**config.mk**
```make
export PLATFORM = asap7
export DESIGN_NAME = control_unit
export DESIGN_NICKNAME = d
export VERILOG_FILES = /design/src/rtl/control_unit.sv
export SDC_FILE = /design/constraint.sdc
export NUM_CORES = 1
export LEC_CHECK = 0
export BUFFER_PORTS_ARGS = -buffer_cell BUFx2_ASAP7_75t_R
export CORE_AREA = 1 1 5.1 5.3
export CORNER = BC
export CTS_BUF_LIST = BUFx4_ASAP7_75t_R
export DETAILED_ROUTE_END_ITERATION = 16
export DIE_AREA = 0 0 6.1 6.3
export GPL_TIMING_DRIVEN = 0
export SLEW_MARGIN = 20
export SYNTH_ARGS = -nofsm -noshare
export SYNTH_HDL_FRONTEND = slang
export SYNTH_SLANG_ARGS = --single-unit
```
**constraint.sdc**
```tcl
# times in ps, capacitances in fF
create_clock -name Clock -period 335 [get_ports Clock]
set_input_delay 16.75 -clock Clock [delete_from_list [all_inputs] [get_ports Clock]]
set_output_delay 16.75 -clock Clock [all_outputs]
set_load 3 [all_outputs]
```
**src/rtl/control_unit.sv**
```systemverilog
// Multi-cycle accumulator CPU controller: START/FETCH/DECODE then one execute state per opcode.
// Optional INPUT_HANDSHAKE_EN makes INPUT wait for the Enter strobe before loading A.
module control_unit (
  input  logic       Clock,
  input  logic       Reset,
  input  logic [2:0] IR,
  input  logic       Aeq0,
  input  logic       Apos,
  input  logic       Enter,
  output logic       IRload,
  output logic       PCload,
  output logic       JMPmux,
  output logic       Meminst,
  output logic       MemWr,
  output logic       Aload,
  output logic       Sub,
  output logic [1:0] Asel,
  output logic       Halt
);

  typedef enum logic [3:0] {
    S_START, S_FETCH, S_DECODE, S_LOAD, S_STORE, S_ADD,
    S_SUB, S_INPUT, S_JZ, S_JPOS, S_HALT
  } state_t;

  state_t state, next_state;

  always_ff @(posedge Clock) begin
    if (Reset) state <= S_START;
    else       state <= next_state;
  end

  always_comb begin
    next_state = state;
    case (state)
      S_START:  next_state = S_FETCH;
      S_FETCH:  next_state = S_DECODE;
      S_DECODE: begin
        case (IR)
          3'b000:  next_state = S_LOAD;
          3'b001:  next_state = S_STORE;
          3'b010:  next_state = S_ADD;
          3'b011:  next_state = S_SUB;
          3'b100:  next_state = S_INPUT;
          3'b101:  next_state = S_JZ;
          3'b110:  next_state = S_JPOS;
          default: next_state = S_HALT;
        endcase
      end
`ifdef INPUT_HANDSHAKE_EN
      S_INPUT:  next_state = Enter ? S_START : S_INPUT;
`else
      S_INPUT:  next_state = S_START;
`endif
      S_HALT:   next_state = S_HALT;
      default:  next_state = S_START;
    endcase
  end

  // Reset gates every output so no write or PC load can leak mid-instruction.
  always_comb begin
    IRload  = 1'b0;
    PCload  = 1'b0;
    JMPmux  = 1'b0;
    Meminst = 1'b0;
    MemWr   = 1'b0;
    Aload   = 1'b0;
    Sub     = 1'b0;
    Asel    = 2'b00;
    Halt    = 1'b0;
    if (!Reset) begin
      case (state)
        S_FETCH: begin
          IRload = 1'b1;
          PCload = 1'b1;
        end
        S_DECODE: Meminst = 1'b1;
        S_LOAD: begin
          Meminst = 1'b1;
          Asel    = 2'b10;
          Aload   = 1'b1;
        end
        S_STORE: begin
          Meminst = 1'b1;
          MemWr   = 1'b1;
        end
        S_ADD: begin
          Meminst = 1'b1;
          Aload   = 1'b1;
        end
        S_SUB: begin
          Meminst = 1'b1;
          Aload   = 1'b1;
          Sub     = 1'b1;
        end
        S_INPUT: begin
          Asel = 2'b01;
`ifdef INPUT_HANDSHAKE_EN
          Aload = Enter;
`else
          Aload = 1'b1;
`endif
        end
        S_JZ: begin
          JMPmux = 1'b1;
          PCload = Aeq0;
        end
        S_JPOS: begin
          JMPmux = 1'b1;
          PCload = Apos;
        end
        S_HALT:  Halt = 1'b1;
        default: ;
      endcase
    end
  end

endmodule

```
==> results.yml <==
critical_path:
  arrival_ps: 161
  cp.required_ps: 318
  crit_path_end: "PCload"
  worstPathMaxFanout: 7
  reg2reg_to: "state[2]"
  r2r_start: "state[2]"
  startpoint: "state[2]"
  crit_type: "register to output port"
  r2r.worst_path.cells: 2
  worst_setup_path_end_kind: "output port"
  start_kind: "register"
  r2r_slack_ps: 215
layout:
  diodes: 0
  drive_gt1_share_pct: 65.6
  top_regs: "state: 4 flops"
  fillerInstances: 98
  top_register: "state"
  final_nets: 71
  syn_to_final_growth_pct: 44.3
  largest_reg_flops: 4
clock_network:
  cts_resized: 0
  clkSinkCount: 4
  path_clk_slew_ps: 7
  cts-htree-levels: 1
  cts_tree: "done"
  hold_buffers: 0
  cts-root-buf: "BUFx4"
  numCtsBuffers: 3
  cts_buffer_depth: 2
  postCtsSetupBuffers: 0
  clk_latency_ps: 33
power:
  powerDensity_nw_per_um2: 9500
  p_leak_nw: 4.93
  power_mw: 0.0726
  vdd_drop_max_uv: 1610
status:
  outcome: "completed"
die:
  die_x_um: 6.10
  die_y_um: 6.30
  io_pins: 18
  num_rows: 15
  dieArea_sq_um: 38.4
  core_sq_um: 16.4
  start_util_pct: 32.3
yosys:
  syn-num-nets: 50
  netlist_instances: 42
  synth_top_area_cell: "DFFHQNx1"
  synth_area_sq_um: 5.29
  synthTopCellsByArea: "DFFHQNx1, AND5x2, AND2x2"
  syn_avg_cell_area_sq_um: 0.126
  yosysTopAreaCellShare_pct: 22.0
  seq_area_frac_synth_pct: 22.0
  synth-seq-cells: 4
  synth.most_common_cell: "AND2x2"
  synthTopCellsByCount: "AND2x2, DFFHQNx1, INVx1"
  async_flop_share_pct: 0
  synthFlopType: "DFFHQNx1"
  yosys_warnings: 1
  yosysUniqueCellTypes: 22
job:
  max-cap-violations: 0
sta:
  period_share_pct: 53.0
  max_freq_ghz: 5.63
  slew_viol_final: 0
  rsz0062_at_grt: "false"
  hold_slack_ps: 9.17
  finalHoldViolCount: 0
  timing.final.crit_period_ps: 178
  tightest_slew_ps: 42.9
  relSlewSlack_pct: 86.6
  setup_viol: 0
  final.setup_skew_ps: 0.406
  setup_tns_ps: 0
routing:
  vias: 421
  dr.pass1.iters: 2
  wirelength_um: 95
  drc: 0
  drt-initial-drc-count: 2
  wl_per_cell_um: 1.04
  viasPerCell: 4.63
  antenna_left: 0
grt:
  grt_pass1_wl_um: 167
  grt_max_degree: 11
  overflow: 0
  first_global_vias: 436
  grt_use_total_pct: 3.48
place:
  port_buffers: 16
  dp_hpwl_um: 78.3
  gp_congestion: 0.477
min_path:
  holdCritPathClass: "input pin to register"
==> where the power goes <==
| group | internal, mW | switching [mW] | total, mW |
|---|---|---|---|
| registers | 0.0203 | 0.000921 | 0.0212 |
| logic | 0.0114 | 0.0119 | 0.0232 |
| clock network | 0.0212 | 0.00697 | 0.0281 |
| total | 0.0528 | 0.0197 | 0.0726 |
==> worst min path at each step <==
| stage | from | end | slack, ps | cells past startpoint |
|---|---|---|---|---|
| 2_1_floorplan | IR[2] | state[3] | 28 | 3 |
| 3_3_place_gp | IR[2] | state[3] | 44 | 4 |
| 3_5_place_dp | IR[2] | state[3] | 44 | 4 |
| 4_1_cts | IR[2] | state[3] | 9 | 4 |
| 5_1_grt | IR[2] | state[3] | 9 | 4 |
| 6_report | IR[2] | state[3] | 9 | 4 |
==> per-layer routing <==
| metal | wire (um) | share of wire [%] | GRT usage [%] |
|---|---|---|---|
| M4 | 11 | 12 | 1.49 |
| M7 | 0 | 0 | 0 |
| M2 | 31 | 33 | 6.03 |
| M6 | 0 | 0 | 0 |
| M3 | 45 | 47 | 7.00 |
| M5 | 6 | 6.3 | 2.50 |
==> critical path: stages (launching register included) <==
cell and delay (ps):
DFFHQNx1 51, AND2x2 24, AND4x1 13, OR3x2 22, BUFx2 17
==> cells by family after synthesis <==
kind of cell,share of synthesized area [%]
simple gates,48.5
buf+inv,15.4
compound gates,8.54
flops,22.0
xor+xnor,3.03
fa+ha+maj,2.48
==> metrics by stage <==
stage	utilization [%]	cell area [sq um]	cells	worst slack (ps)
2_1_floorplan	-	5.29	42	208
3_3_place_gp	44.7	7.33	88	192
3_5_place_dp	44.7	7.33	88	192
4_1_cts	46.6	7.64	91	157
5_1_grt	46.6	7.64	91	153
6_report	46.6	7.64	91	157
==> layout make-up <==
class,count,area (sq um),area share (%)
clock buffer,3,0.306,4.01
multi-input combinational,28,3.31,43.3
buffer,3,0.437,5.73
tap,30,0.875,11.5
timing repair buffer,16,1.17,15.3
sequential,4,1.17,15.3
inverter,7,0.379,4.96
==> cells in the final DEF (no fill, tap or decap), drive strengths merged, types with 2 or more instances in the layout <==
master | synthesis | layout
INV | 7 | 7
AND2 | 5 | 5
NOR2 | 2 | 2
AND4 | 3 | 3
BUF | 3 | 22
AND3 | 2 | 2
DFFHQN | 4 | 4
OR3 | 3 | 3
AND5 | 5 | 5
NAND2 | 2 | 2
Note: power is estimated with default switching activity, not from simulation.
